The PDK used here is ASAP7 with modified .lib files: the timing, capacitance and power values were changed, while the .lef, .gds and wire RC files are unchanged. All results below are for the modified .lib, and differ from what the original PDK gives.

[src/rtl/mem_wb_stage.sv]
// MEM/WB boundary: load extraction, writeback select, WB registers, misalign flag, retire counter.
// Latency: one cycle from MEM-stage inputs to WB outputs.
// Backpressure: stall holds every WB register; flush overrides stall and inserts a bubble.
module mem_wb_stage #(
  parameter int XLEN  = 32,
  parameter int CNT_W = 32
) (
  input  logic             clk,
  input  logic             rst,
  input  logic             stall,
  input  logic             flush,
  input  logic             mem_valid,
  input  logic             reg_write_in,
  input  logic [1:0]       wb_sel,
  input  logic [2:0]       funct3,
  input  logic [4:0]       rd_in,
  input  logic [XLEN-1:0]  ALU_result,
  input  logic [XLEN-1:0]  mem_data,
  input  logic [XLEN-1:0]  pc_plus4,
  output logic             wb_valid,
  output logic             wb_reg_write,
  output logic [4:0]       wb_rd,
  output logic [XLEN-1:0]  wb_data,
  output logic             misalign_err,
  output logic [XLEN-1:0]  misalign_addr,
  output logic [CNT_W-1:0] retire_count
);

  localparam logic [2:0] F3_LB  = 3'b000;
  localparam logic [2:0] F3_LH  = 3'b001;
  localparam logic [2:0] F3_LBU = 3'b100;
  localparam logic [2:0] F3_LHU = 3'b101;

  localparam logic [1:0] SEL_LOAD = 2'b01;
  localparam logic [1:0] SEL_LINK = 2'b10;

  logic [1:0]      off;
  logic [7:0]      load_byte;
  logic [15:0]     load_half;
  logic [XLEN-1:0] load_data;
  logic [XLEN-1:0] sel_data;
  logic            misaligned;
  logic            advance;

  assign off = ALU_result[1:0];

  // A register update only happens on an edge that is neither flushed nor stalled.
  assign advance = !flush && !stall;

  // Pick the addressed byte/half out of the aligned memory word.
  always_comb begin
    load_byte = mem_data[7:0];
    case (off)
      2'd0: load_byte = mem_data[7:0];
      2'd1: load_byte = mem_data[15:8];
      2'd2: load_byte = mem_data[23:16];
      2'd3: load_byte = mem_data[31:24];
      default: load_byte = mem_data[7:0];
    endcase
    load_half = off[1] ? mem_data[31:16] : mem_data[15:0];
  end

  // Sign/zero extension by load type; any undefined encoding behaves as lw.
  always_comb begin
    load_data = mem_data;
    case (funct3)
      F3_LB:   load_data = {{(XLEN-8){load_byte[7]}}, load_byte};
      F3_LBU:  load_data = {{(XLEN-8){1'b0}}, load_byte};
      F3_LH:   load_data = {{(XLEN-16){load_half[15]}}, load_half};
      F3_LHU:  load_data = {{(XLEN-16){1'b0}}, load_half};
      default: load_data = mem_data;
    endcase
  end

  // Misalignment check: halves need even addresses, words (and lw-like encodings) need word alignment.
  always_comb begin
    misaligned = 1'b0;
    if (mem_valid && wb_sel == SEL_LOAD) begin
      case (funct3)
        F3_LB, F3_LBU: misaligned = 1'b0;
        F3_LH, F3_LHU: misaligned = off[0];
        default:       misaligned = (off != 2'b00);
      endcase
    end
  end

  // Writeback source select; the reserved encoding falls back to the ALU value.
  always_comb begin
    sel_data = ALU_result;
    case (wb_sel)
      SEL_LOAD: sel_data = load_data;
      SEL_LINK: sel_data = pc_plus4;
      default:  sel_data = ALU_result;
    endcase
  end

  // WB pipeline register: flush kills the valid/write bits, stall freezes everything.
  always_ff @(posedge clk or posedge rst) begin
    if (rst) begin
      wb_valid     <= 1'b0;
      wb_reg_write <= 1'b0;
      wb_rd        <= 5'd0;
      wb_data      <= '0;
    end else if (flush) begin
      wb_valid     <= 1'b0;
      wb_reg_write <= 1'b0;
    end else if (!stall) begin
      wb_valid     <= mem_valid;
      wb_reg_write <= mem_valid && reg_write_in && (rd_in != 5'd0) && !misaligned;
      wb_rd        <= rd_in;
      wb_data      <= sel_data;
    end
  end

  // Sticky misalign flag: only the first offending address is kept until reset.
  always_ff @(posedge clk or posedge rst) begin
    if (rst) begin
      misalign_err  <= 1'b0;
      misalign_addr <= '0;
    end else if (advance && misaligned && !misalign_err) begin
      misalign_err  <= 1'b1;
      misalign_addr <= ALU_result;
    end
  end

  // Retired-instruction counter, wraps naturally at its width.
  always_ff @(posedge clk or posedge rst) begin
    if (rst) begin
      retire_count <= '0;
    end else if (advance && mem_valid) begin
      retire_count <= retire_count + {{(CNT_W-1){1'b0}}, 1'b1};
    end
  end

endmodule

[config.mk]
export PLATFORM = asap7
export DESIGN_NAME = mem_wb_stage
export DESIGN_NICKNAME = d
export VERILOG_FILES = /design/src/rtl/mem_wb_stage.sv
export SDC_FILE = /design/constraint.sdc
export NUM_CORES = 1
export LEC_CHECK = 0
export BC_NLDM_LIB_FILES = /design/modified/asap7sc7p5t_AO_RVT_FF_nldm_211120.lib /design/modified/asap7sc7p5t_INVBUF_RVT_FF_nldm_220122.lib /design/modified/asap7sc7p5t_OA_RVT_FF_nldm_211120.lib /design/modified/asap7sc7p5t_SIMPLE_RVT_FF_nldm_211120.lib /design/modified/asap7sc7p5t_SEQ_RVT_FF_nldm_220123.lib
export BUFFER_PORTS_ARGS = -buffer_cell BUFx4_ASAP7_75t_R
export CAP_MARGIN = 20
export CORE_MARGIN = 1
export CORE_UTILIZATION = 45
export CORNER = BC
export DETAILED_ROUTE_END_ITERATION = 10
export HOLD_SLACK_MARGIN = 10.0
export PLACE_DENSITY = 0.72
export SLEW_MARGIN = 0
export SYNTH_ARGS = -nofsm -noshare
export SYNTH_HDL_FRONTEND = slang
export SYNTH_SLANG_ARGS = --single-unit
[constraint.sdc]
# times in ps, capacitances in fF
create_clock -name clk -period 440 [get_ports clk]
set_clock_uncertainty 10 [all_clocks]
set_input_delay 44 -clock clk [delete_from_list [all_inputs] [get_ports clk]]
set_output_delay 44 -clock clk [all_outputs]
set_load 1 [all_outputs]
[asap7_excerpts/config.mk]
# Some lines of asap7/config.mk
# A value set with ?= is a default, which the design's own settings replace.
export DONT_USE_CELLS          = *x1p*_ASAP7* *xp*_ASAP7*
export DONT_USE_CELLS          += SDF* ICG*
export MIN_ROUTING_LAYER       ?= M2
export MIN_CLK_ROUTING_LAYER   ?= M4
export MAX_ROUTING_LAYER       ?= M7
[asap7_excerpts/tech.lef]
# Some lines of asap7/lef/asap7_tech_1x_201209.lef
LAYER M1
  TYPE ROUTING ;
  DIRECTION VERTICAL ;
  PITCH 0.036 ;
  WIDTH 0.018 ;
END M1
LAYER M2
  TYPE ROUTING ;
  DIRECTION HORIZONTAL ;
  WIDTH 0.018 ;
  PITCH 0.045 0.036 ;
END M2
LAYER M3
  TYPE ROUTING ;
  DIRECTION VERTICAL ;
  PITCH 0.036 ;
  WIDTH 0.018 ;
END M3
LAYER M4
  TYPE ROUTING ;
  DIRECTION HORIZONTAL ;
  PITCH 0.048 ;
  WIDTH 0.024 ;
END M4
LAYER M5
  TYPE ROUTING ;
  DIRECTION VERTICAL ;
  PITCH 0.048 ;
  WIDTH 0.024 ;
END M5
LAYER M6
  TYPE ROUTING ;
  DIRECTION HORIZONTAL ;
  PITCH 0.064 ;
  WIDTH 0.032 ;
END M6
LAYER M7
  TYPE ROUTING ;
  DIRECTION VERTICAL ;
  PITCH 0.064 ;
  WIDTH 0.032 ;
  TYPE ROUTING ;
  DIRECTION VERTICAL ;
END M7
# Some lines of asap7/lef/asap7sc7p5t_28_R_1x_220121a.lef
SITE asap7sc7p5t
  CLASS CORE ;
  SIZE 0.054 BY 0.270 ;
END asap7sc7p5t
[asap7_excerpts/setRC.tcl]
# Some lines of asap7/setRC.tcl
# Resistance in kohm and capacitance in fF, per um of wire. Final timing uses extracted values instead.
set_layer_rc -layer M2 -resistance 4.62311E-02 -capacitance 1.84542E-01
set_layer_rc -layer M3 -resistance 3.63251E-02 -capacitance 1.53955E-01
set_layer_rc -layer M4 -resistance 2.03083E-02 -capacitance 1.89434E-01
set_layer_rc -layer M5 -resistance 1.93005E-02 -capacitance 1.71593E-01
set_layer_rc -layer M6 -resistance 1.18619E-02 -capacitance 1.76146E-01
set_layer_rc -layer M7 -resistance 1.25311E-02 -capacitance 1.47030E-01
set_wire_rc -signal -resistance 3.23151E-02 -capacitance 1.73323E-01
set_wire_rc -clock -resistance 5.13971E-02 -capacitance 1.44549E-01
[asap7_excerpts/modified/cells.lib]
/* modified .lib: these are not the original PDK's values */
/* Excerpt of the modified library that the flow read. Cells: for some kinds of gate, the type with
   the most instances after synthesis of run 1. It also covers part of the worst setup path after
   synthesis of run 1. Delay tables are given for some arcs of that path, cut to the rows and
   columns near its slews and loads. The other tables are samples, cut to their first index points.
   Units and nominal conditions, the same in each file, are given once. Everything else is left out.
   */
/* /design/modified/asap7sc7p5t_AO_RVT_FF_nldm_211120.lib (modified) */
library (asap7sc7p5t_AO_RVT_FF_nldm_211120) {
  delay_model : table_lookup;
  capacitive_load_unit (1,ff);
  leakage_power_unit : "1pW";
  time_unit : "1ps";
  voltage_unit : "1V";
  nom_voltage : 0.77;
  lu_table_template (delay_template_7x7_x1) {
    variable_1 : input_net_transition;
    variable_2 : total_output_net_capacitance;
  }
  power_lut_template (power_template_7x7_x1) {
    variable_1 : input_transition_time;
    variable_2 : total_output_net_capacitance;
  }
  cell (AO221x1_ASAP7_75t_R) {
    area : 0.1458;
    leakage_power () {
      value : 51.2385;
    }
    pin (Y) {
      direction : output;
      function : "(A1 * A2) + (B1 * B2) + (C)";
      timing () {
        related_pin : "A1";
        timing_sense : positive_unate;
        timing_type : combinational;
        cell_rise (delay_template_7x7_x1) {
          index_1 ("5, 10");
          index_2 ("0.72, 1.44");
          values ( \
            "18.3038, 20.6527", \
            "19.5345, 21.8865" \
          );
        }
      }
      internal_power () {
        related_pin : "C";
        when : "(!A1 * !A2 * !B1 * !B2)";
        rise_power (power_template_7x7_x1) {
          index_1 ("5, 10, 20");
          index_2 ("0.72, 1.44, 2.88");
          values ( \
            "0.133783, 0.139142, 0.145096", \
            "0.129858, 0.134967, 0.139652", \
            "0.125771, 0.128052, 0.132938" \
          );
        }
      }
    }
    pin (A1) {
      direction : input;
      capacitance : 0.665985;
      rise_capacitance : 0.656438;
      fall_capacitance : 0.665985;
    }
    pin (A2) {
      direction : input;
      capacitance : 0.622569;
      rise_capacitance : 0.618957;
      fall_capacitance : 0.622569;
    }
    pin (B1) {
      direction : input;
      capacitance : 0.724452;
      rise_capacitance : 0.724435;
      fall_capacitance : 0.724452;
    }
    pin (B2) {
      direction : input;
      capacitance : 0.682734;
      rise_capacitance : 0.682734;
      fall_capacitance : 0.676289;
    }
    pin (C) {
      direction : input;
      capacitance : 0.678703;
      rise_capacitance : 0.668894;
      fall_capacitance : 0.678703;
    }
  }
}
/* /design/modified/asap7sc7p5t_INVBUF_RVT_FF_nldm_220122.lib (modified) */
library (asap7sc7p5t_INVBUF_RVT_FF_nldm_211120) {
  lu_table_template (delay_template_7x7_x1) {
    variable_1 : input_net_transition;
    variable_2 : total_output_net_capacitance;
  }
  cell (BUFx2_ASAP7_75t_R) {
    area : 0.0729;
    leakage_power () {
      value : 88.7182;
    }
    pin (Y) {
      direction : output;
      function : "A";
    }
    pin (A) {
      direction : input;
      capacitance : 0.582812;
      rise_capacitance : 0.582812;
      fall_capacitance : 0.582473;
    }
  }
  cell (BUFx3_ASAP7_75t_R) {
    area : 0.08748;
    pin (Y) {
      direction : output;
      function : "A";
      timing () {
        related_pin : "A";
        timing_sense : positive_unate;
        timing_type : combinational;
        cell_fall (delay_template_7x7_x1) {
          index_1 ("10, 20");
          index_2 ("1.44, 2.88, 5.76");
          values ( \
            "13.0997, 14.6308, 17.2049", \
            "16.0298, 17.5572, 20.1362" \
          );
        }
      }
    }
    pin (A) {
      direction : input;
      capacitance : 0.700448;
      rise_capacitance : 0.7003;
      fall_capacitance : 0.700448;
    }
  }
  cell (INVx1_ASAP7_75t_R) {
    area : 0.04374;
    leakage_power () {
      value : 22.179;
    }
    pin (Y) {
      direction : output;
      function : "!A";
      timing () {
        related_pin : "A";
        timing_sense : negative_unate;
        timing_type : combinational;
        cell_rise (delay_template_7x7_x1) {
          index_1 ("5, 10, 20");
          index_2 ("0.72, 1.44");
          values ( \
            "6.43508, 8.88193", \
            "8.26634, 10.9655", \
            "10.8579, 14.4433" \
          );
        }
      }
    }
    pin (A) {
      direction : input;
      capacitance : 0.64953;
      rise_capacitance : 0.649494;
      fall_capacitance : 0.64953;
    }
  }
}
/* /design/modified/asap7sc7p5t_OA_RVT_FF_nldm_211120.lib (modified) */
library (asap7sc7p5t_OA_RVT_FF_nldm_211120) {
  lu_table_template (delay_template_7x7_x1) {
    variable_1 : input_net_transition;
    variable_2 : total_output_net_capacitance;
  }
  power_lut_template (power_template_7x7_x1) {
    variable_1 : input_transition_time;
    variable_2 : total_output_net_capacitance;
  }
  cell (OA21x2_ASAP7_75t_R) {
    area : 0.10206;
    leakage_power () {
      value : 76.9554;
    }
    pin (Y) {
      direction : output;
      function : "(A1 * B) + (A2 * B)";
      timing () {
        related_pin : "A1";
        timing_sense : positive_unate;
        timing_type : combinational;
        cell_rise (delay_template_7x7_x1) {
          index_1 ("5, 10");
          index_2 ("1.44, 2.88");
          values ( \
            "13.5709, 15.7666", \
            "14.839, 17.0352" \
          );
        }
      }
      internal_power () {
        related_pin : "B";
        when : "(!A1 * A2)";
        rise_power (power_template_7x7_x1) {
          index_1 ("5, 10, 20");
          index_2 ("1.44, 2.88");
          values ( \
            "0.216678, 0.226705", \
            "0.21079, 0.220152", \
            "0.206044, 0.212743" \
          );
        }
      }
    }
    pin (A1) {
      direction : input;
      capacitance : 0.655458;
      rise_capacitance : 0.646727;
      fall_capacitance : 0.655458;
    }
    pin (A2) {
      direction : input;
      capacitance : 0.687399;
      rise_capacitance : 0.687399;
      fall_capacitance : 0.687326;
    }
    pin (B) {
      direction : input;
      capacitance : 0.6745;
      rise_capacitance : 0.6745;
      fall_capacitance : 0.667007;
    }
  }
}
/* /design/modified/asap7sc7p5t_SIMPLE_RVT_FF_nldm_211120.lib (modified) */
library (asap7sc7p5t_SIMPLE_RVT_FF_nldm_250407) {
  lu_table_template (delay_template_7x7) {
    variable_1 : input_net_transition;
    variable_2 : total_output_net_capacitance;
  }
  cell (AND2x2_ASAP7_75t_R) {
    area : 0.08748;
    cell_leakage_power : 80.4228;
    leakage_power () {
      value : 80.4228;
    }
    pin (Y) {
      direction : output;
      function : "(A * B)";
      timing () {
        related_pin : "A";
        timing_sense : positive_unate;
        timing_type : combinational;
        cell_rise (delay_template_7x7) {
          index_1 ("5, 10");
          index_2 ("1.44, 2.88");
          values ( \
            "12.3142, 14.4228", \
            "13.1362, 15.2427" \
          );
        }
      }
    }
    pin (A) {
      direction : input;
      capacitance : 0.791738;
      rise_capacitance : 0.791738;
      fall_capacitance : 0.77593;
    }
    pin (B) {
      direction : input;
      capacitance : 0.807815;
      rise_capacitance : 0.806595;
      fall_capacitance : 0.807815;
    }
  }
  cell (NAND2x1_ASAP7_75t_R) {
    area : 0.08748;
    cell_leakage_power : 73.0228;
    leakage_power () {
      value : 73.0228;
    }
    pin (Y) {
      direction : output;
      function : "(!A) + (!B)";
      timing () {
        related_pin : "A";
        timing_sense : negative_unate;
        timing_type : combinational;
        cell_rise (delay_template_7x7) {
          index_1 ("5, 10, 20");
          index_2 ("0.72, 1.44, 2.88");
          values ( \
            "6.66925, 8.39119, 11.7384", \
            "8.07882, 9.81105, 13.181", \
            "10.5731, 12.6342, 16.137" \
          );
        }
      }
    }
    pin (A) {
      direction : input;
      capacitance : 1.35951;
      rise_capacitance : 1.35951;
      fall_capacitance : 1.31709;
    }
    pin (B) {
      direction : input;
      capacitance : 1.36149;
      rise_capacitance : 1.35946;
      fall_capacitance : 1.36149;
    }
  }
  cell (NOR2x1_ASAP7_75t_R) {
    area : 0.08748;
    cell_leakage_power : 43.5793;
    leakage_power () {
      value : 43.5793;
    }
    pin (Y) {
      direction : output;
      function : "(!A * !B)";
      timing () {
        related_pin : "A";
        timing_sense : negative_unate;
        timing_type : combinational;
        cell_rise (delay_template_7x7) {
          index_1 ("5, 10, 20");
          index_2 ("0.72, 1.44, 2.88");
          values ( \
            "10.228, 13.0756, 18.6453", \
            "12.0652, 15.0037, 20.6012", \
            "14.432, 17.9356, 24.1553" \
          );
        }
      }
    }
    pin (A) {
      direction : input;
      capacitance : 1.52522;
      rise_capacitance : 1.47385;
      fall_capacitance : 1.52522;
    }
    pin (B) {
      direction : input;
      capacitance : 1.54587;
      rise_capacitance : 1.54587;
      fall_capacitance : 1.54312;
    }
  }
  cell (OR2x2_ASAP7_75t_R) {
    area : 0.08748;
    pin (Y) {
      direction : output;
      function : "(A) + (B)";
      timing () {
        related_pin : "B";
        timing_sense : positive_unate;
        timing_type : combinational;
        cell_fall (delay_template_7x7) {
          index_1 ("10, 20, 40");
          index_2 ("1.44, 2.88");
          values ( \
            "16.6528, 18.9573", \
            "19.5002, 21.7918", \
            "23.8345, 26.2096" \
          );
        }
      }
    }
    pin (A) {
      direction : input;
      capacitance : 0.568378;
      rise_capacitance : 0.555896;
      fall_capacitance : 0.568378;
    }
    pin (B) {
      direction : input;
      capacitance : 0.566322;
      rise_capacitance : 0.566322;
      fall_capacitance : 0.565756;
    }
  }
  cell (OR3x1_ASAP7_75t_R) {
    area : 0.08748;
    cell_leakage_power : 85.9119;
    leakage_power () {
      value : 85.9119;
    }
    pin (Y) {
      direction : output;
      function : "(A) + (B) + (C)";
    }
    pin (A) {
      direction : input;
      capacitance : 0.647158;
      rise_capacitance : 0.647158;
      fall_capacitance : 0.645942;
    }
    pin (B) {
      direction : input;
      capacitance : 0.607055;
      rise_capacitance : 0.595445;
      fall_capacitance : 0.607055;
    }
    pin (C) {
      direction : input;
      capacitance : 0.639805;
      rise_capacitance : 0.626831;
      fall_capacitance : 0.639805;
    }
  }
  cell (TIEHIx1_ASAP7_75t_R) {
    area : 0.04374;
    cell_leakage_power : 0.631338;
    leakage_power () {
      value : 0.631338;
    }
    pin (H) {
      direction : output;
      function : "1";
    }
  }
  cell (XNOR2x1_ASAP7_75t_R) {
    area : 0.17496;
    pin (Y) {
      direction : output;
      function : "(A * B) + (!A * !B)";
      timing () {
        related_pin : "B";
        timing_sense : non_unate;
        timing_type : combinational;
        cell_rise (delay_template_7x7) {
          index_1 ("10, 20");
          index_2 ("0.72, 1.44, 2.88");
          values ( \
            "7.65379, 9.35088, 12.6658", \
            "9.22478, 11.2058, 14.7682" \
          );
        }
      }
    }
    pin (A) {
      direction : input;
      capacitance : 1.98384;
      rise_capacitance : 1.93116;
      fall_capacitance : 1.98384;
    }
    pin (B) {
      direction : input;
      capacitance : 2.0051;
      rise_capacitance : 1.98824;
      fall_capacitance : 2.0051;
    }
  }
  cell (XNOR2x2_ASAP7_75t_R) {
    area : 0.16038;
    cell_leakage_power : 103.425;
    leakage_power () {
      value : 103.425;
    }
    pin (Y) {
      direction : output;
      function : "(A * B) + (!A * !B)";
    }
    pin (A) {
      direction : input;
      capacitance : 1.27704;
      rise_capacitance : 1.26948;
      fall_capacitance : 1.27704;
    }
    pin (B) {
      direction : input;
      capacitance : 1.19692;
      rise_capacitance : 1.19692;
      fall_capacitance : 1.0835;
    }
  }
}
/* /design/modified/asap7sc7p5t_SEQ_RVT_FF_nldm_220123.lib (modified) */
library (asap7sc7p5t_SEQ_RVT_FF_nldm_220123) {
  lu_table_template (delay_template_7x7) {
    variable_1 : input_net_transition;
    variable_2 : total_output_net_capacitance;
  }
  power_lut_template (passive_power_template_7x1) {
    variable_1 : input_transition_time;
  }
  cell (DFFASRHQNx1_ASAP7_75t_R) {
    area : 0.37908;
    leakage_power () {
      value : 106.776;
    }
    pin (QN) {
      direction : output;
      function : "IQN";
      timing () {
        related_pin : "CLK";
        timing_sense : non_unate;
        timing_type : rising_edge;
        cell_fall (delay_template_7x7) {
          index_1 ("5, 10");
          index_2 ("2.88, 5.76");
          values ( \
            "60.316, 72.743", \
            "62.2999, 74.7231" \
          );
        }
      }
    }
    pin (CLK) {
      direction : input;
      capacitance : 0.56353;
      rise_capacitance : 0.56353;
      fall_capacitance : 0.563313;
      internal_power () {
        when : "(!D * !RESETN * !SETN * !QN)";
        rise_power (passive_power_template_7x1) {
          index_1 ("5, 10");
          values ( \
            "0.244185, 0.240652" \
          );
        }
      }
    }
    pin (D) {
      direction : input;
      capacitance : 0.69824;
      rise_capacitance : 0.69824;
      fall_capacitance : 0.694972;
    }
    pin (RESETN) {
      direction : input;
      capacitance : 0.899258;
      rise_capacitance : 0.899258;
      fall_capacitance : 0.896339;
    }
    pin (SETN) {
      direction : input;
      capacitance : 1.3042;
      rise_capacitance : 1.30156;
      fall_capacitance : 1.3042;
    }
    ff (IQN,IQNN) {
      clear : "!SETN";
      clocked_on : "CLK";
      next_state : "!D";
      preset : "!RESETN";
    }
  }
}
(results with the modified .lib)
* Word level (Yosys, flattened, before mapping) *
Cells that the tools add are included.

storage, ports and cells
  output and inout port bits = 104
  logic and storage cells = 48
  register bits after elaboration = 104
  bits of input ports = 112

operators by class
  add/sub/neg operators = 1
  equality and inequality tests = 9
  muxes and demuxes = 10
  bitwise operators = 2
  reductions and logical operators = 19

operators by type and width
  kind                                                   number
  one-hot mux 32 bit (4 select lines)                    1
  one-hot mux 32 bit (2 select lines)                    1
  adder 32 x 1 -> 32 bit, second input constant          1
  one-hot mux 8 bit (4 select lines)                     1
  two-way mux 16 bit                                     1
  logical AND 1 bit                                      8
  equality test 2 bit, second input constant             3
  equality test 3 bit, second input constant             2
  two-way mux 1 bit                                      5
  nonzero test 5 bit                                     1
  equality test 2 x 1 -> 1 bit, second input constant    2
  zero test 1 bit                                        4
  OR reduction 2 bit                                     2
  equality test 3 x 1 -> 1 bit, second input constant    1
  zero test 3 bit                                        1
  zero test 2 bit                                        1
  inequality test 2 x 1 -> 1 bit, second input constant  1
  inverter 1 bit                                         2
  one-hot mux 1 bit (2 select lines)                     1
  AND reduction 2 bit                                    1
  nonzero test 2 bit                                     1

* Depth between registers and ports, before layout *
Gate-level depths: netlist of run 1.

  depth after elaboration = 8
  depth in mapped cells = 8
  gate-level depth less buffers = 5

* Worst setup path before layout of run 1 *
Ideal clock, no wire load.

  path kind = flip-flop to flip-flop
  start point = reg retire_count[7]
  end point = reg retire_count[26]
  cell stages (with the launch flop) = 7
  period minus slack after synthesis = 249.5 ps
  setup time = 19.7 ps
  data arrival time = 219.8 ps
  path buffers = 1
  data required time = 410.3 ps
  path slack = 190.5 ps
  path through = DFFASRHQNx1 > OR4x2 > OR2x2 > OR5x1 > BUFx3 > OR5x1 > XNOR2x1

on the way
  longest elaborated chain between the ends = 1

RTL lines
  what                      RTL line  text
  start: declaration        26        output logic [CNT_W-1:0] retire_count
  start signal: assignment  131       retire_count <= retire_count + {{(CNT_W-1){1'b0}}, 1'b1};
  adder 32 x 1 -> 32 bit    131

Every way passes these cells.
A chain may end at the register's enable or synchronous reset.

* Final worst setup path of run 1 *
Ends and elaborated chain as after synthesis.

* Cells and area after synthesis of run 1, for the excerpt's cell types *
instances and area
  library cell                   number  area of all instances (um^2)
  INVx1                          117     5.118
  DFFASRHQNx1                    104     39.424
  OA21x2                         68      6.940
  AO221x1                        45      6.561
  NAND2x1                        37      3.237
  AND2x2                         32      2.799
  BUFx2                          30      2.187
  XNOR2x2                        26      4.170
  OR3x1                          13      1.137
  NOR2x1                         10      0.875
  OR2x2                          9       0.787
  BUFx3                          6       0.525
  XNOR2x1                        2       0.350
  TIEHIx1                        1       0.044
  types not in the excerpt (21)  106     13.297
  total                          606     87.451

* Cell delays on the worst setup path before layout of run 1 *
Ideal clock, no wire load.

start of the path
  path kind = flip-flop to flip-flop
  clock arrival at the launching flip-flop = 0.0 ps

arc by arc
  library cell  pins     transitions  input slew (ps)  fanout  load capacitance (fF)  cell delay (ps)
  DFFASRHQNx1   CLK->QN  rise->fall   0.0              4       4.83                   66.7
  OR4x2         A->Y     fall->fall   46.5             6       4.24                   41.7
  OR2x2         B->Y     fall->fall   18.7             3       1.80                   19.7
  OR5x1         E->Y     fall->fall   8.5              1       0.70                   30.1
  BUFx3         A->Y     fall->fall   10.7             6       5.59                   17.3
  OR5x1         E->Y     fall->fall   11.9             1       2.01                   35.5
  XNOR2x1       B->Y     fall->rise   17.5             1       0.70                   8.8

at the end point
  data arrival time = 219.8 ps
  data required time = 410.3 ps
  path slack = 190.5 ps

(results with the modified .lib)
==> results of run 1 <==
## sequential cells by signal (all words and copies together) (netlist names)
signal and cells:
wb_valid 1, wb_data 32, misalign_err 1, wb_reg_write 1
misalign_addr 32, wb_rd 5, retire_count 32
## worst min-delay path, delay by kind of cell
kind | cells | cell delay, ps
AOI/OAI and AO/OA | 3 | 30
buffers and inverters | 1 | 16
## final cells by class
type	instances	area (um2)
fillers	991	68.86
multi-input cells	345	39.79
flip-flops and latches	104	39.42
repair buffers	294	27.91
inverters	117	5.147
tie cells	104	4.549
well taps	102	2.974
clock buffers	12	1.589
clock inverters	4	0.8602
## layer usage
metal | vias up | routed length, um
M1 | 2693 | -
M2 | 4011 | 779
M3 | 637 | 1146
M4 | 140 | 308
M5 | 0 | 135
M6 | 0 | 0
M7 | - | 0
## cell usage in the layout, fill, tap and decap left out, types with 8 or more instances in the layout
cell type,count
BUFx4,224
INVx1,116
BUFx2,73
OAI21x1,8
OA22x2,27
NOR2x1,10
OR3x1,12
NAND2x1,37
AO21x1,9
DFFASRHQNx1,104
AND2x2,32
TIEHIx1,104
OA21x2,68
XNOR2x2,26
OR2x2,9
AO221x1,45
OR4x1,9
## logic make-up (layout without fill, tap and decap cells)
kind of cell | Yosys count | in the layout | synth area share (%)
AO/OA/AOI/OAI | 186 | 186 | 26.36
AND/OR/NAND/NOR | 131 | 131 | 13.95
buffers and inverters | 156 | 427 | 9.386
XOR/XNOR | 28 | 28 | 5.168
other | 1 | 104 | 0.05002
flip-flops | 104 | 104 | 45.08
## where the power goes
| group | leakage [uW] | switching [uW] | internal [uW] | total [uW] |
|---|---|---|---|---|
| clock | 0.00158 | 138 | 73.0 | 211 |
| combinational | 0.0505 | 132 | 146 | 279 |
| sequential | 0.00706 | 24.2 | 250 | 274 |
## how the worst max path moves through the flow
stage	startpoint	endpoint	slack, ps
finish	retire_count[7]	retire_count[26]	174
CTS	retire_count[7]	retire_count[26]	175
global route	retire_count[7]	retire_count[26]	170
global placement	funct3[1]	misalign_addr[2]	143
detailed placement	funct3[1]	misalign_addr[1]	137
floorplan	rst	misalign_addr[0]	123
## metrics by stage
| step | setup WS (ps) | instance area [um2] | util (%) | power (uW) | std cells |
|---|---|---|---|---|---|
| floorplan | 123.3 | 91.96 | - | 444.8 | 709 |
| global route | 169.6 | 122.2 | 63.97 | 789.6 | 1082 |
| finish | 173.8 | 122.2 | 63.97 | 762.9 | 1082 |
| CTS | 175.0 | 122.1 | 63.89 | 765.1 | 1080 |
| global placement | 142.6 | 114.5 | 59.90 | 543.5 | 993 |
| detailed placement | 137.1 | 114.5 | 59.90 | 547.1 | 993 |
## timing repair
| action | 4_1_cts | 5_1_grt |
|---|---|---|
| setup endpoints to repair | 0 | 0 |
| hold endpoints to repair | 44 | 2 |
| hold buffers | 71 | 2 |
==> tab_implementation.tex, run 1 <==
\begin{tabular}{lr}
\hline
Metric & Value \\
\hline
\multicolumn{2}{l}{\textbf{Run status}} \\
\quad Outcome & finished, final reports clean \\
\multicolumn{2}{l}{\textbf{Min path}} \\
\quad Path category of the worst min-delay check & in -> reg \\
\quad Worst Hold End & wb\_data[3] \\
\quad Hold path cells & 4 \\
\quad Startpoint of the tightest hold check path & mem\_data[3] \\
\multicolumn{2}{l}{\textbf{Layout}} \\
\quad Net count reported at finish & 1087 \\
\quad Share of final-layout standard cells stronger than drive strength 1 & 49.49\% \\
\quad Layout overhead on the synthesized area & 39.78\% \\
\quad Number of antenna diodes & 0 \\
\multicolumn{2}{l}{\textbf{Clocking}} \\
\quad Maximum level of the CTS H-tree & 3 \\
\quad Clk root buf & BUFx4 \\
\quad Clk pin slew, worst setup/hold paths & 24 ps \\
\quad Number of CTS-inserted buffers & 9 \\
\quad Worst-Skew Late Latency & 48 ps \\
\quad Post-CTS Setup Bufs & 0 \\
\quad Clock Sink Count & 104 \\
\quad CTS tree & built \\
\quad Post-cts resize count & 0 \\
\quad Longest Clk Path Bufs & 2 \\
\multicolumn{2}{l}{\textbf{Route}} \\
\quad ANT nets after route & 0 \\
\quad Total number of vias & 7481 \\
\quad Detail-routed net length per standard cell & 2.189 um \\
\quad Initial DRT Pass Iterations & 4 \\
\quad Total wire length after detailed routing & 2369 um \\
\quad Drt initial violations & 239 \\
\quad Via density & 6.914 \\
\quad DRC violation count after routing & 0 \\
\multicolumn{2}{l}{\textbf{STA}} \\
\quad Worst rel slew slack & 49.49\% \\
\quad Max Clock Freq & 3756 MHz \\
\quad Transition time at the pin with the least slew margin & 161.6 ps \\
\quad Unrepaired setup endpoints after global routing & no \\
\quad Worst hold margin & 13.49 ps \\
\quad Setup violation total in the final timing report & 0 \\
\quad Min cycle time layout & 266.2 ps \\
\quad Total count of max-transition violations in the final report & 0 \\
\quad Post-Route Setup TNS & 0 ps \\
\quad Final Cycle Share & 60.51\% \\
\quad Hold Vio Cnt, Final & 0 \\
\multicolumn{2}{l}{\textbf{Die}} \\
\quad Number of core rows & 51 \\
\quad I/O pins & 216 \\
\quad Starting density of the core & 45.76\% \\
\quad Die outline width & 15.94 um \\
\quad Core area & 191.1 um2 \\
\quad Die Area & 254.1 um2 \\
\quad Vertical extent of the die & 15.94 um \\
\multicolumn{2}{l}{\textbf{Synth}} \\
\quad Total of flip-flops plus latches after synthesis & 104 \\
\quad Top cell types by occurrence after synthesis & INVx1 (117), DFFASRHQNx1 (104), OA21x2 (68) \\
\quad Ys Warns & 1 \\
\quad Library cells used by synthesis & 35 \\
\quad Mapped Area & 87.45 um2 \\
\quad Share of synthesized area occupied by flip-flops and latches & 45.08\% \\
\quad Syn Inst Count & 606 \\
\quad Top flip-flop cell by instance count after synthesis & DFFASRHQNx1 \\
\quad Share of flip-flops with an asynchronous set or reset after synthesis & 100.0\% \\
\quad Biggest area consumer among synthesized cells & DFFASRHQNx1 \\
\quad Most common cell in the synthesized netlist & INVx1 \\
\quad Cells taking the most area after synthesis & DFFASRHQNx1 (45\%), OA21x2 (7.9\%), AO221x1 (7.5\%) \\
\quad Synthesized area per cell & 0.1443 um2 \\
\quad Share of the synthesized area in the top cell type & 45.08\% \\
\multicolumn{2}{l}{\textbf{Critical path}} \\
\quad Arr. time, crit path & 291 ps \\
\quad Worst r2r src & retire\_count[7] \\
\quad Class of the most critical setup path & reg -> reg \\
\quad Combined buffer and inverter count along the critical path & 0 \\
\quad Depth of the worst register-to-register path & 5 \\
\quad Worst setup SP type & flip-flop \\
\quad Highest net fanout along the worst path & 6 \\
\quad Worst reg2reg setup slack & 174 ps \\
\quad Most prevalent standard cell on the critical path & OR5x1 \\
\quad Cells along the critical path & OR4x2 -> OR2x2 -> OR5x1 -> OR5x1 -> XNOR2x1 \\
\quad Largest delay share family, worst path & simple AND/OR/NAND/NOR gates \\
\quad Data required, critical path & 465 ps \\
\quad Slowest CP cell & DFFASRHQNx1 \\
\quad Endpoint of the lowest-slack register-to-register path & retire\_count[26] \\
\quad Crit path depth & 5 \\
\quad Crit path capture type & flip-flop \\
\quad Worst stage delay on the critical path & 78 ps \\
\multicolumn{2}{l}{\textbf{Global routing}} \\
\quad Maximum number of pins on one net before global-route repair & 60 \\
\quad M4 track demand over resource & 4.102\% \\
\quad Grt peak-use layer & M2 \\
\quad Routing usage on M2 & 24.84\% \\
\quad Global-route wire length before repair & 3604 um \\
\quad Total routing usage reported by global routing & 11.29\% \\
\quad Residual overflow from global routing & 0 \\
\quad M3 Usage GRT & 22.67\% \\
\quad Vias in the first global route & 7070 \\
\multicolumn{2}{l}{\textbf{Pwr}} \\
\quad IR drop worst, VDD & 0.002418 V \\
\quad Leakage & 0.05918 uW \\
\quad Pwr per Cell Area & 6241 nW/um2 \\
\multicolumn{2}{l}{\textbf{Place}} \\
\quad Sum of net half-perimeters after detailed placement & 1826 um \\
\quad Routability congestion estimate from global placement & 0.5805 \\
\quad Input/output buffers & 215 \\
\multicolumn{2}{l}{\textbf{Flow run}} \\
\quad Max capacitance violation total & 0 \\
\hline
\end{tabular}
Note: power is estimated with default switching activity, not from simulation.
==> run 2: changes to the inputs <==
ABC_AREA = 1   (was not set)
PLACE_DENSITY = 0.74   (was 0.72)
clock period = 240 ps   (was 440 ps; I/O delays follow)
(results with the modified .lib)
==> tab_implementation.tex, run 2 <==
\begin{tabular}{lr}
\hline
Metric & Value \\
\hline
\multicolumn{2}{l}{\textbf{Critical path}} \\
\quad Largest delay share family, worst path & buffers and inverters \\
\quad Combined buffer and inverter count along the critical path & 7 \\
\quad Highest net fanout along the worst path & 61 \\
\quad Slowest CP cell & AOI221x1 \\
\quad Data required, critical path & 262 ps \\
\quad Worst stage delay on the critical path & 30 ps \\
\quad Worst setup SP type & input port \\
\quad Arr. time, crit path & 258 ps \\
\quad Cells along the critical path & BUFx2 -> BUFx4 -> INVx1 -> AND2x2 -> INVx2 -> BUFx6f -> AOI221x1 -> BUFx2 -> AOI21x1 -> BUFx2 \\
\quad Class of the most critical setup path & in -> reg \\
\quad Most prevalent standard cell on the critical path & BUFx2 \\
\quad Crit path capture type & flip-flop \\
\multicolumn{2}{l}{\textbf{Global routing}} \\
\quad Residual overflow from global routing & 0 \\
\quad Global-route wire length before repair & 3995 um \\
\quad Vias in the first global route & 8240 \\
\quad Total routing usage reported by global routing & 11.77\% \\
\quad Maximum number of pins on one net before global-route repair & 62 \\
\multicolumn{2}{l}{\textbf{Pwr}} \\
\quad Leakage & 0.07650 uW \\
\quad Pwr per Cell Area & 9952 nW/um2 \\
\quad IR drop worst, VDD & 0.003675 V \\
\quad Post-layout power & 1438 uW \\
\multicolumn{2}{l}{\textbf{Die}} \\
\quad Number of core rows & 52 \\
\quad I/O pins & 216 \\
\quad Core area & 200.9 um2 \\
\quad Die outline width & 16.36 um \\
\quad Vertical extent of the die & 16.36 um \\
\quad Die Area & 267.7 um2 \\
\quad Starting density of the core & 46.20\% \\
\multicolumn{2}{l}{\textbf{Synth}} \\
\quad Total of flip-flops plus latches after synthesis & 104 \\
\quad Syn Inst Count & 673 \\
\quad Share of flip-flops with an asynchronous set or reset after synthesis & 100.0\% \\
\quad Most common cell in the synthesized netlist & INVx1 \\
\quad Share of the synthesized area in the top cell type & 42.48\% \\
\quad Synthesized area per cell & 0.1379 um2 \\
\quad Top flip-flop cell by instance count after synthesis & DFFASRHQNx1 \\
\quad Biggest area consumer among synthesized cells & DFFASRHQNx1 \\
\quad Mapped Area & 92.82 um2 \\
\quad Ys Warns & 1 \\
\quad Cells taking the most area after synthesis & DFFASRHQNx1 (42\%), AND2x2 (8.3\%), AOI221x1 (6.4\%) \\
\quad Share of synthesized area occupied by flip-flops and latches & 42.48\% \\
\quad Library cells used by synthesis & 31 \\
\quad Top cell types by occurrence after synthesis & INVx1 (130), DFFASRHQNx1 (104), AND2x2 (88) \\
\multicolumn{2}{l}{\textbf{Clocking}} \\
\quad CTS tree & built \\
\quad Clk root buf & BUFx4 \\
\quad Clk pin slew, worst setup/hold paths & 22 ps \\
\quad Number of CTS-inserted buffers & 9 \\
\quad Clock Sink Count & 104 \\
\quad Maximum level of the CTS H-tree & 3 \\
\quad Longest Clk Path Bufs & 2 \\
\quad Worst-Skew Late Latency & 48 ps \\
\multicolumn{2}{l}{\textbf{STA}} \\
\quad Min cycle time layout & 236.1 ps \\
\quad Setup violation total in the final timing report & 0 \\
\quad Worst rel slew slack & 34.77\% \\
\quad Final Cycle Share & 98.37\% \\
\quad Unrepaired setup endpoints after global routing & no \\
\quad Transition time at the pin with the least slew margin & 208.7 ps \\
\quad Max Clock Freq & 4236 MHz \\
\quad Hold Vio Cnt, Final & 0 \\
\quad Total count of max-transition violations in the final report & 0 \\
\quad Post-Route Setup TNS & 0 ps \\
\multicolumn{2}{l}{\textbf{Flow run}} \\
\quad Max capacitance violation total & 0 \\
\multicolumn{2}{l}{\textbf{Min path}} \\
\quad Path category of the worst min-delay check & in -> reg \\
\multicolumn{2}{l}{\textbf{Place}} \\
\quad Input/output buffers & 215 \\
\quad Sum of net half-perimeters after detailed placement & 1840 um \\
\quad Routability congestion estimate from global placement & 0.5877 \\
\multicolumn{2}{l}{\textbf{Layout}} \\
\quad Share of final-layout standard cells stronger than drive strength 1 & 55.49\% \\
\quad Layout overhead on the synthesized area & 55.70\% \\
\quad Most frequent standard cell in the layout excluding fill and tap cells & BUFx2 \\
\quad Net count reported at finish & 1393 \\
\quad Number of antenna diodes & 0 \\
\quad Leading cell types in the layout, fill and taps excluded & BUFx2 (291), BUFx4 (224), INVx1 (129) \\
\quad Largest registers & misalign\_addr x32, retire\_count x32, wb\_data x32 \\
\multicolumn{2}{l}{\textbf{Route}} \\
\quad Total number of vias & 8673 \\
\quad DRC violation count after routing & 0 \\
\quad Total wire length after detailed routing & 2694 um \\
\quad ANT nets after route & 0 \\
\quad Initial DRT Pass Iterations & 4 \\
\quad Drt initial violations & 108 \\
\quad M3 routed WL & 1353 um \\
\quad Detail Route M4 WL & 337 um \\
\quad Via density & 6.244 \\
\quad Detail-routed net length per standard cell & 1.940 um \\
\quad M2 WL & 844 um \\
\multicolumn{2}{l}{\textbf{Run status}} \\
\quad Outcome & finished, final reports clean \\
\hline
\end{tabular}
run 2: cell types whose count changed after synthesis, moves of 24 or more:
cell | previous run | this run
AND2x2 | 32 | 88
AO221x1 | 45 | 8
AOI221x1 | 0 | 29
OA21x2 | 68 | 41
XNOR2x2 | 26 | 0
AND3x1 | 3 | 27
run 2: layout make-up:
class,instances,area (um2)
repair buffers,530,45.64
clock buffers,13,1.618
well taps,104,3.033
inverters,138,6.226
clock inverters,2,0.1604
tie cells,104,4.549
fillers,964,56.40
flip-flops and latches,104,39.42
multi-input cells,394,43.87
run 2: final timing paths:
check | from | depth (start not counted) | end | slack, ps
max in group asynchronous | rst | 6 | wb_data[7] | 162
min | ALU_result[15] | 5 | misalign_addr[15] | 12
min in group asynchronous | rst | 6 | misalign_addr[20] | 14
min reg2reg | misalign_err | 1 | misalign_err | 38
max reg2reg | retire_count[0] | 7 | retire_count[12] | 20
max | stall | 10 | wb_data[9] | 4
run 2: what timing repair did:
action / CTS / global route
endpoints found under the hold margin: 97 / 48
gates resized for setup: 0 / 0
setup buffers: 0 / 0
hold buffers: 221 / 68
run 2: metal layers:
metal	global-route usage (%)	share of wire [%]	vias to the layer above
M2	23.00	31	4573
M6	0	0	0
M3	24.81	50	661
M1	-	-	3299
M7	0	0	-
M4	5.063	13	140
M5	4.811	5.9	0
run 2: worst min-delay path, stage by stage:
cell and delay (ps):
BUFx2 10, BUFx4 16, BUFx2 14, OA21x2 14, BUFx2 11
run 2: power breakdown:
group | internal (uW) | switching (uW) | leakage [uW]
Clock | 127 | 232 | 0.00142
Combinational | 306 | 300 | 0.0680
Sequential | 443 | 30.8 | 0.00706
run 2: logic make-up after synthesis:
kind of cell / Yosys count / share of synthesized area (%)
AOI/OAI and AO/OA: 187 / 25.43
and+or+nand+nor: 184 / 17.78
buffers and inverters: 174 / 10.29
DFF: 104 / 42.48
xor gates and xnor gates: 23 / 3.974
other: 1 / 0.04713
run 2: metrics by stage:
step	utilization, %	setup slack [ps]	std cells	area (um2)	hold slack, ps
after floorplan	-	23.71	776	97.34	14.15
after global placement	60.56	26.03	1085	121.7	30.80
after detailed placement	60.56	22.65	1085	121.7	30.89
after CTS	69.46	19.46	1321	139.6	-8.335
after global routing	71.93	11.98	1389	144.5	10.07
final	71.93	3.911	1389	144.5	12.05
